--- config.mk ---
export PLATFORM = ihp-sg13g2
export DESIGN_NAME = flash_adc_backend
export DESIGN_NICKNAME = d
export VERILOG_FILES = /design/src/rtl/flash_adc_backend.sv
export SDC_FILE = /design/constraint.sdc
export NUM_CORES = 1
export LEC_CHECK = 0
export ABC_AREA = 1
export CAP_MARGIN = 20
export CORE_ASPECT_RATIO = 0.75
export CORE_UTILIZATION = 40
export DETAILED_ROUTE_END_ITERATION = 10
export DONT_BUFFER_PORTS = 1
export SYNTH_ARGS = -nofsm -noshare
export SYNTH_HDL_FRONTEND = slang
export SYNTH_SLANG_ARGS = --single-unit
--- constraint.sdc ---
create_clock -name i_clk -period 2 [get_ports i_clk]
set_input_delay 0.1 -clock i_clk [delete_from_list [all_inputs] [get_ports i_clk]]
set_output_delay 0.1 -clock i_clk [all_outputs]
set_load 0.02 [all_outputs]
--- src/rtl/flash_adc_backend.sv ---
// Flash ADC digital back-end: 2-flop synchroniser, majority bubble correction,
// thermometer-to-binary popcount, power-of-two averaging with rounding, and a
// valid/ready result register with sticky bubble/overrun flags.
module flash_adc_backend #(
    parameter int unsigned NCOMP    = 7,
    parameter int unsigned AVG_LOG2 = 2,
    parameter int unsigned DIV_W    = 8,
    localparam int unsigned OUT_W   = $clog2(NCOMP + 1)
) (
    input  logic             i_clk,
    input  logic             i_rst_n,
    input  logic             i_ena,
    input  logic [NCOMP-1:0] i_therm_in,
    input  logic [DIV_W-1:0] i_sample_div,
    input  logic             i_continuous,
    input  logic             i_start,
    output logic [OUT_W-1:0] o_result,
    output logic             o_result_valid,
    input  logic             i_result_ready,
    output logic             o_bubble_err,
    output logic             o_overrun,
    input  logic             i_clear_flags,
    output logic             o_busy
);

    localparam int unsigned ACC_W = OUT_W + AVG_LOG2;
    localparam int unsigned CNT_W = (AVG_LOG2 > 0) ? AVG_LOG2 : 1;
    localparam logic [CNT_W-1:0] CNT_LAST = CNT_W'((1 << AVG_LOG2) - 1);

    typedef enum logic [1:0] {
        StIdle,
        StAcq,
        StDone
    } state_t;

    state_t           r_state;
    logic [NCOMP-1:0] r_sync1;
    logic [NCOMP-1:0] r_sync2;
    logic [DIV_W-1:0] r_div;
    logic [ACC_W-1:0] r_acc;
    logic [CNT_W-1:0] r_cnt;
    logic [OUT_W-1:0] r_result;
    logic             r_valid;
    logic             r_bubble_err;
    logic             r_overrun;
    logic             r_busy;

    logic [NCOMP+1:0] w_ext;
    logic [NCOMP-1:0] w_corr;
    logic [OUT_W-1:0] w_code;
    logic [OUT_W-1:0] w_rounded;
    logic             w_strobe;
    logic             w_bubble;

    // Two-flop synchroniser; keeps sampling even while the block is disabled.
    always_ff @(posedge i_clk or negedge i_rst_n) begin
        if (!i_rst_n) begin
            r_sync1 <= '0;
            r_sync2 <= '0;
        end else begin
            r_sync1 <= i_therm_in;
            r_sync2 <= r_sync1;
        end
    end

    // Bubble correction: 3-input majority with an implied 1 below and 0 above.
    always_comb begin
        w_ext  = {1'b0, r_sync2, 1'b1};
        w_corr = '0;
        for (int i = 0; i < int'(NCOMP); i++) begin
            w_corr[i] = (w_ext[i] & w_ext[i+1]) | (w_ext[i] & w_ext[i+2]) |
                        (w_ext[i+1] & w_ext[i+2]);
        end
    end

    // Popcount of the corrected thermometer code.
    always_comb begin
        w_code = '0;
        for (int i = 0; i < int'(NCOMP); i++) begin
            w_code = w_code + OUT_W'(w_corr[i]);
        end
    end

    assign w_bubble = (w_corr != r_sync2);
    assign w_strobe = (r_state == StAcq) && (r_div == i_sample_div);

    // Round-half-up average; the sum cannot overflow ACC_W since acc <= NCOMP*2^AVG_LOG2.
    if (AVG_LOG2 == 0) begin : g_no_avg
        assign w_rounded = r_acc;
    end else begin : g_avg
        logic [ACC_W-1:0] w_acc_rnd;
        assign w_acc_rnd = r_acc + ACC_W'(1 << (AVG_LOG2 - 1));
        assign w_rounded = OUT_W'(w_acc_rnd >> AVG_LOG2);
    end

    // Conversion FSM, divider, accumulator, result register and sticky flags.
    always_ff @(posedge i_clk or negedge i_rst_n) begin
        if (!i_rst_n) begin
            r_state      <= StIdle;
            r_div        <= '0;
            r_acc        <= '0;
            r_cnt        <= '0;
            r_result     <= '0;
            r_valid      <= 1'b0;
            r_bubble_err <= 1'b0;
            r_overrun    <= 1'b0;
            r_busy       <= 1'b0;
        end else begin
            // The handshake completes regardless of enable; a DONE load below overrides.
            if (r_valid && i_result_ready) begin
                r_valid <= 1'b0;
            end
            if (i_ena) begin
                // Clear first so that a set in the same cycle takes precedence.
                if (i_clear_flags) begin
                    r_bubble_err <= 1'b0;
                    r_overrun    <= 1'b0;
                end
                unique case (r_state)
                    StIdle: begin
                        if (i_continuous || i_start) begin
                            r_state <= StAcq;
                            r_div   <= '0;
                            r_busy  <= 1'b1;
                        end
                    end
                    StAcq: begin
                        if (w_strobe) begin
                            r_div <= '0;
                            r_acc <= r_acc + ACC_W'(w_code);
                            r_cnt <= r_cnt + 1'b1;
                            if (w_bubble) begin
                                r_bubble_err <= 1'b1;
                            end
                            if (r_cnt == CNT_LAST) begin
                                r_state <= StDone;
                            end
                        end else begin
                            r_div <= r_div + 1'b1;
                        end
                    end
                    StDone: begin
                        r_acc <= '0;
                        r_cnt <= '0;
                        r_div <= '0;
                        if (i_continuous) begin
                            r_state <= StAcq;
                        end else begin
                            r_state <= StIdle;
                            r_busy  <= 1'b0;
                        end
                        // Old unaccepted result is kept; the new one is dropped.
                        if (!r_valid || i_result_ready) begin
                            r_result <= w_rounded;
                            r_valid  <= 1'b1;
                        end else begin
                            r_overrun <= 1'b1;
                        end
                    end
                    default: begin
                        r_state <= StIdle;
                        r_busy  <= 1'b0;
                    end
                endcase
            end
        end
    end

    assign o_result       = r_result;
    assign o_result_valid = r_valid;
    assign o_bubble_err   = r_bubble_err;
    assign o_overrun      = r_overrun;
    assign o_busy         = r_busy;

endmodule

Word-level counts from Yosys, hierarchy flattened
Index checks and enable logic that the tools add are counted.

storage, ports and cells
  bits in registers = 38
  input bits = 22
  output and inout port bits = 7

operators by class
  add/sub/neg operators = 10
  eq/ne operators = 9
  multiplexer cells = 26
  bitwise logic cells = 24
  reductions and logical operators = 13

operators with widths
  kind                                         count
  case mux 8 bit (3 select lines)              1
  two-way mux 8 bit                            2
  two-way mux 1 bit                            14
  adder 3 x 1 -> 3 bit                         4
  bitwise OR 1 bit                             12
  AND 1 bit                                    11
  case mux 5 bit (2 select lines)              1
  AND reduction 3 bit                          3
  adder 8 x 1 -> 8 bit, second input constant  1
  equality test 8 bit                          1
  two-way mux 2 bit                            4
  AND reduction 4 bit                          2
  != test 7 bit                                1
  != test 2 bit, second input constant         3
  case mux 2 bit (3 select lines)              1
  adder 5 x 2 -> 5 bit, second input constant  1
  adder 5 x 3 -> 5 bit                         1
  two-way mux 5 bit                            1
  equality test 2 bit, second input constant   2
  case mux 2 bit (2 select lines)              1
  adder 2 x 1 -> 3 bit                         1
  case mux 1 bit (3 select lines)              1
  nonzero test 3 bit                           1
  adder 1 x 1 -> 2 bit                         1
  other kinds (9)                              11

Logic depth before layout (Yosys ltp)
Gate-level depths: netlist of run 1.

  depth after elaboration = 12
  depth in mapped cells = 23
  gate-level depth less buffers = 23

Worst setup path before layout of run 1
No wires, ideal clock.

  path kind = reg2reg
  from = reg r_state[0]
  to = reg r_cnt[1]
  setup time = 0.122 ns
  arrival = 1.416 ns
  setup slack = 0.463 ns
  cell stages (with the launch flop) = 14
  buffers on the path = 0
  cells stage by stage = dfrbpq_1 > inv_4 > nor2_2 > inv_1 > a21oi_1 > nand4_1 > nor4_1 > nand4_1 > nand2_1 > inv_2 > nor4_2 > and2_1 > xnor2_1 > nor2_1

between the ends
  word-level cells in the longest chain between the ends = 4
  elaborated cells between the ends (all ways) = 7
  those cells by class = eq/ne: 3; mux: 1; reduce/logical: 3

ends and longest elaborated chain
  element                        RTL line  RTL
  from (decl)                    36        state_t r_state;
  from (signal assigned)         99        r_state <= StIdle;
  from (signal assigned)         122       r_state <= StAcq;
  from (signal assigned)         136       r_state <= StDone;
  equality test 2 x 1 -> 1 bit   85, 119
  logical AND 1 bit              85        assign w_strobe = (r_state == StAcq) && (r_div == i_sample_div);
  != test 2 bit (no line)        --
  AND reduction 3 bit (no line)  --
  to (signal assigned)           131       r_cnt <= r_cnt + 1'b1;
  to (decl)                      41        logic [CNT_W-1:0] r_cnt;

Parallel ways exist; a longest one is shown, timed or not.
A chain may end at the register's enable or synchronous reset.

Final worst setup path of run 1
  from = reg r_state[0]
  to = reg r_acc[4]

between the ends
  word-level cells in the longest chain between the ends = 4
  elaborated cells between the ends (all ways) = 7
  those cells by class = eq/ne: 3; mux: 1; reduce/logical: 3

ends and longest elaborated chain
  element                        RTL line  RTL
  equality test 2 x 1 -> 1 bit   85, 119
  logical AND 1 bit              85
  != test 2 bit (no line)        --
  AND reduction 3 bit (no line)  --
  to (signal assigned)           130       r_acc <= r_acc + ACC_W'(w_code);
  to (decl)                      40        logic [ACC_W-1:0] r_acc;

Parallel ways exist; a longest one is shown, timed or not.

==> out/results.ini, run 1 <==
[place]
gp_congestion=0.492
port_buffers=0
dp_slack_ns=0.209
dp_hpwl_mm=4.28

[worst_setup_path]
arrival_ns=1.87
rrSetupSlack_ns=0.23
worstSetupPathType=flop to flop
cp-end-kind=flop
r2r_end=r_acc[4]
timing.rr.start=r_state[0]
start_kind=flop
required_ns=2.11
critPathMaxFanout=7
r2r.worst_path.cells=14

[die]
die_y_um=118
pin_count=29
core_region_area_um2=8730
dieArea_um2=17100
row_count=21
nWellTaps=0
dieWidth_um=145
initial_core_util=0.419

[yosys]
ys_top_cells_by_area=dfrbpq_1 (51%), nand2_1 (6.8%), xnor2_1 (6.0%), o21ai_1 (5.5%), inv_1 (5.1%)
yosys.area.top_type_share=0.510
yosys_warnings=1
ys_ff_latch=38
seq_area_frac_synth=0.510
netlist-cell-type-count=27
synth_ff_type=dfrbpq_1
syn_nets=263
syn_avg_cell_area_um2=15.2
syn-cell-area_um2=3650
yosysMostFrequentCell=dfrbpq_1
synth_common_cells=dfrbpq_1 (38), inv_1 (34), nand2_1 (34)
synth_area_leader_cell=dfrbpq_1
syn-instance-count=241

[run_status]
status=finished clean

[route]
avgRoutedWirePerCell_um=21.5
drc_errors=0
drt_iter0_drc=69
vias_per_cell=5.69
vias=1543
drtAntennaViolNets=0
drt_first_pass_iters=4
wl_mm=5.82

[pwr]
switching_share=0.243
switching_power_uw=484
power_uw=1990
combPwrFrac=0.191
p_clk_frac=0.168
p_int_uw=1500
p_seq_frac=0.642
ir_drop_mv=3.20
p_leak_uw=0.312
pwr_density_cell_nw_per_um2=496

[timing]
finalSetupTns_ns=0
fin_crit_ns=1.77
holdWs_ns=0.0424
fin_worst_skew_ns=0.00505
slew_headroom=0.903
finalSetupViolations=0
rsz0062_at_grt=false
slew_violations=0
worst_pin_slew_ns=0.242
fmax_mhz=566
period_share=0.883
drv_fanout=0
hold_violations=0
fin_ws_ns=0.235

[global_route]
metal2_usage=0.112
antenna_found_initial=0
grt.metal3_usage=0.0829
grt_max_degree=39
use_metal4=0
grt_pass1_vias=1566
grt_pass1_wl_mm=9.06
busiest_layer=Metal2
grt.overflow.total=0
track_usage=0.0478

[clock_tree]
cts.clk_slew.worst_paths_ns=0.04
worstSkewPairLatency_ns=0.22
cts_tree=built
cts_inserted_buffers=9
cts_sinks=38
clock_path_buffers=2
htree_levels=3
root_buffer=buf_4

[finish]
nets=293
postLayoutCoreUtil=0.459
n_antenna_cell=0
areaGrowthSynthToFinish_pct=9.74
drive_gt1_frac=0.133
regArea_um2=1860
multi_input_area_um2=1570
n_fill_cell=522

[hold_path]
min_path_cells=2
min_from=i_continuous
hold_end=o_busy
hold_path.class=input pin to flop

[run]
cap_viol_max_count=0

[layout by cell type, fill, tap and decap left out, types with 9 or more instances in the layout]
cell type	instances
a21oi_1	20
buf_1	11
buf_4	9
dfrbpq_1	38
inv_1	36
nand2_1	33
nand2_2	14
nand3_1	11
nor2_1	20
o21ai_1	22
xnor2_1	15
[worst max-delay path by stage]
stage / start / to / cells after the start / slack, ns
global route: r_state[0] / r_acc[4] / 14 / 0.01
detailed placement: r_state[0] / r_acc[4] / 14 / 0.21
floorplan: r_state[0] / r_cnt[1] / 13 / 0.46
CTS: r_state[0] / r_acc[4] / 14 / 0.19
finish: r_state[0] / r_acc[4] / 14 / 0.23
global placement: r_sync2[5] / r_acc[4] / 16 / 0.35
[what timing repair did]
action | 4_1_cts | 5_1_grt
resized for setup | 0 | 1
setup buffers | 0 | 3
hold endpoints to repair | 45 | 0
hold buffers | 8 | 0
setup endpoints to repair | 0 | 1
[routing by layer]
layer   routed length [µm]  vias to the layer above
Metal1                   -                      867
Metal2                3010                      661
Metal4                  35                        0
Metal3                2770                       15
Metal5                   0                        -
[registers in the layout, summed over array words and instances, names as in the netlist]
| signal | flops |
|---|---|
| o_bubble_err | 1 |
| o_busy | 1 |
| o_overrun | 1 |
| o_result | 3 |
| o_result_valid | 1 |
| r_acc | 5 |
| r_cnt | 2 |
| r_div | 8 |
| r_state | 2 |
| r_sync1 | 7 |
| r_sync2 | 7 |
[cell families after synthesis]
kind of cell,Yosys count,share of synthesized area
buffers and inverters,39,0.0616
AND/OR/NAND/NOR,101,0.244
flip-flops,38,0.510
XOR/XNOR,16,0.0636
AO/OA/AOI/OAI,47,0.121
[critical path, stage by stage, from the launching register on]
cell	delay, ns
dfrbpq_1	0.25
inv_4	0.05
nor2_2	0.06
inv_1	0.07
a21oi_1	0.08
nand4_1	0.11
nor4_1	0.13
nand4_1	0.20
nand2_2	0.09
inv_2	0.08
nor4_2	0.18
buf_1	0.16
nand3_1	0.11
nand2_1	0.06
nor2b_2	0.03
[stage by stage]
| step | instance area (µm²) | instances |
|---|---|---|
| after floorplan | 3650 | 241 |
| after global placement | 3660 | 242 |
| after detailed placement | 3660 | 242 |
| after CTS | 3930 | 261 |
| after global routing | 4010 | 271 |
| final | 4010 | 271 |
[cell type report]
type | instances | area share
Timing Repair Buffer | 19 | 0.0525
Sequential cell | 38 | 0.464
Inverter | 39 | 0.0561
Multi-Input combinational cell | 164 | 0.392
Clock inverter | 2 | 0.00272
Clock buffer | 9 | 0.0326
[power by group through the flow]
stage / clock network (µW) / registers, µW / logic [µW]
2_1_floorplan: 0 / 1270 / 280
3_3_place_gp: 0 / 1290 / 336
3_5_place_dp: 0 / 1290 / 347
4_1_cts: 346 / 1280 / 366
5_1_grt: 372 / 1290 / 431
6_report: 333 / 1280 / 380
Power figures use the tool's default switching activity.
==> inputs of run 2 (changes only) <==
--- a/config.mk
+++ b/config.mk
@@ -8,9 +8,11 @@
 export ABC_AREA = 1
 export CAP_MARGIN = 20
 export CORE_ASPECT_RATIO = 0.75
+export CORE_MARGIN = 25
 export CORE_UTILIZATION = 40
 export DETAILED_ROUTE_END_ITERATION = 10
 export DONT_BUFFER_PORTS = 1
+export MAX_ROUTING_LAYER = Metal4
 export SYNTH_ARGS = -nofsm -noshare
 export SYNTH_HDL_FRONTEND = slang
 export SYNTH_SLANG_ARGS = --single-unit
==> out/results.ini, run 2 (synthesis gave the netlist of run 1 again) <==
[clock_tree]
clock_path_buffers=2  ; unchanged
htree_levels=3  ; unchanged
cts.clk_slew.worst_paths_ns=0.04  ; about the same
worstSkewPairLatency_ns=0.22  ; about the same
cts_inserted_buffers=9  ; unchanged
cts_sinks=38  ; unchanged
cts_tree=built  ; unchanged
root_buffer=buf_4  ; unchanged

[die]
initial_core_util=0.420  ; was 0.419
die_y_um=133  ; was 118 µm
dieArea_um2=21300  ; was 17100 µm²
row_count=21  ; unchanged
pin_count=29  ; unchanged
dieWidth_um=160  ; was 145 µm
core_region_area_um2=8690  ; was 8730 µm²
nWellTaps=0  ; unchanged

[finish]
nets=293  ; unchanged
instances_no_fill=271  ; unchanged
reg_top3=r_div: 8 flops, r_sync1: 7 flops, r_sync2: 7 flops  ; unchanged
finalInstanceArea_um2=4020  ; was 4010 µm²
areaGrowthSynthToFinish_pct=10.0  ; was 9.74%
layout_common_cells=dfrbpq_1 (38), inv_1 (36), nand2_1 (33)  ; unchanged
n_antenna_cell=0  ; unchanged
top_register=r_div  ; unchanged
drive_gt1_frac=0.137  ; was 0.133
largest_reg_flops=8  ; unchanged
postLayoutCoreUtil=0.463  ; was 0.459
n_fill_cell=497  ; was 522
mostFrequentLayoutCell=dfrbpq_1  ; unchanged

[route]
vias=1530  ; was 1543
avgRoutedWirePerCell_um=21.5  ; about the same
drtAntennaViolNets=0  ; unchanged
drt_iter0_drc=71  ; was 69
wl_mm=5.82  ; about the same
drc_errors=0  ; unchanged
drt_first_pass_iters=4  ; unchanged
vias_per_cell=5.65  ; was 5.69

[pwr]
p_leak_uw=0.313  ; was 0.312 µW
switching_power_uw=487  ; was 484 µW
combPwrFrac=0.189  ; was 0.191
ir_drop_mv=5.53  ; was 3.20 mV
p_seq_frac=0.640  ; was 0.642
switching_share=0.244  ; was 0.243
p_int_uw=1510  ; was 1500 µW
p_clk_frac=0.171  ; was 0.168
pwr_density_cell_nw_per_um2=496  ; about the same

[timing]
fin_worst_skew_ns=0.00439  ; was 0.00505 ns
fmax_mhz=557  ; was 566 MHz
hold_violations=0  ; unchanged
drv_fanout=0  ; unchanged
rsz0062_at_grt=false  ; unchanged
finalSetupTns_ns=0  ; unchanged
fin_crit_ns=1.80  ; was 1.77 ns
slew_headroom=0.907  ; was 0.903
finalSetupViolations=0  ; unchanged
worst_pin_slew_ns=0.232  ; was 0.242 ns
slew_violations=0  ; unchanged
fin_ws_ns=0.204  ; was 0.235 ns
period_share=0.898  ; was 0.883

[run]
cap_viol_max_count=0  ; unchanged

[hold_path]
min_path_cells=2  ; unchanged
hold_path.class=input pin to flop  ; unchanged

[worst_setup_path]
arrival_ns=1.90  ; was 1.87 ns
slowest_delay_ns=0.25  ; about the same
cp_slowest_cell=dfrbpq_1  ; unchanged
required_ns=2.11  ; about the same
cp-end-kind=flop  ; unchanged
worstSetupPathType=flop to flop  ; unchanged
critPathMaxFanout=7  ; unchanged
r2r.worst_path.cells=14  ; unchanged
path_cells=inv_4 > nor2_2 > inv_1 > a21oi_1 > nand4_1 > nor4_1 > nand4_1 > nand2_2 > inv_2 > nor4_2 > buf_2 > nand2_2 > nand2b_2 > nor2b_2  ; was inv_4 > nor2_2 > inv_1 > a21oi_1 > nand4_1 > nor4_1 > nand4_1 > nand2_2 > inv_2 > nor4_2 > buf_1 > nand3_1 > nand2_1 > nor2b_2
start_kind=flop  ; unchanged

[global_route]
antenna_found_initial=0  ; unchanged
track_usage=0.0545  ; was 0.0478
grt_max_degree=30  ; was 39
grt_pass1_vias=1590  ; was 1566
grt_pass1_wl_mm=9.42  ; was 9.06 mm
grt.overflow.total=0  ; unchanged

[place]
dpl_cell_area_um2=3660  ; unchanged
port_buffers=0  ; unchanged
dp_slack_ns=0.118  ; was 0.209 ns
dp_hpwl_mm=4.27  ; was 4.28 mm
place_inst=242  ; unchanged
gp_congestion=0.604  ; was 0.492

[run_status]
status=finished clean  ; unchanged

[run 2: cell count changes in the layout (fill, tap and decap cells not counted), sizes merged]
| cell | change |
|---|---|
| buf | -1 |
| dlygate4sd3 | +1 |
[run 2: layout make-up]
class | instances | area, µm² | area share
multi-input combinational | 164 | 1570 | 0.391
clock buffer | 9 | 131 | 0.0325
timing repair buffer | 19 | 221 | 0.0551
sequential | 38 | 1860 | 0.463
inverter | 39 | 225 | 0.0560
clock inverter | 2 | 10.9 | 0.00271
[run 2: critical path, delay by kind of cell (launching register included)]
kind	cells	cell delay [ns]
buffers and inverters	4	0.35
AOI/OAI and AO/OA	1	0.08
and+or+nand+nor	9	1.02
DFF	1	0.25
[run 2: stage by stage]
step	power [µW]	hold slack, ns
final	1990	0.0371
after global routing	2100	0.0254
after CTS	1990	0.0298
after detailed placement	1630	0.132
after global placement	1620	0.132
after floorplan	1550	0.132
[run 2: what timing repair did]
action,in CTS,in global routing
endpoints found under the setup margin,0,4
setup buffers,0,3
endpoints found under the hold margin,36,0
hold buffers,9,0
resized for setup,0,1
[run 2: routing by layer]
layer | track usage | wire length (µm) | vias to the layer above
Metal2 | 0.0882 | 2940 | 656
Metal5 | - | 0 | -
Metal1 | - | - | 866
Metal4 | 0 | 26 | 0
Metal3 | 0.0704 | 2860 | 8
[run 2: power groups by stage]
| stage | clock network (µW) | logic (µW) | registers [µW] |
|---|---|---|---|
| after floorplan | 0 | 280 | 1270 |
| after global placement | 0 | 332 | 1290 |
| after detailed placement | 0 | 341 | 1290 |
| after CTS | 350 | 364 | 1280 |
| after global routing | 383 | 428 | 1290 |
| final | 341 | 376 | 1280 |
[run 2: final timing paths]
path	startpoint	end	slack, ns
worst min register to register	r_sync1[3]	r_sync2[3]	0.19
min in group asynchronous	i_rst_n	r_acc[4]	0.41
max in group asynchronous	i_rst_n	r_div[4]	1.18
worst max-delay path	r_state[0]	r_acc[4]	0.20
worst max register to register	r_state[0]	r_acc[4]	0.20
worst min-delay path	i_continuous	r_state[0]	0.04
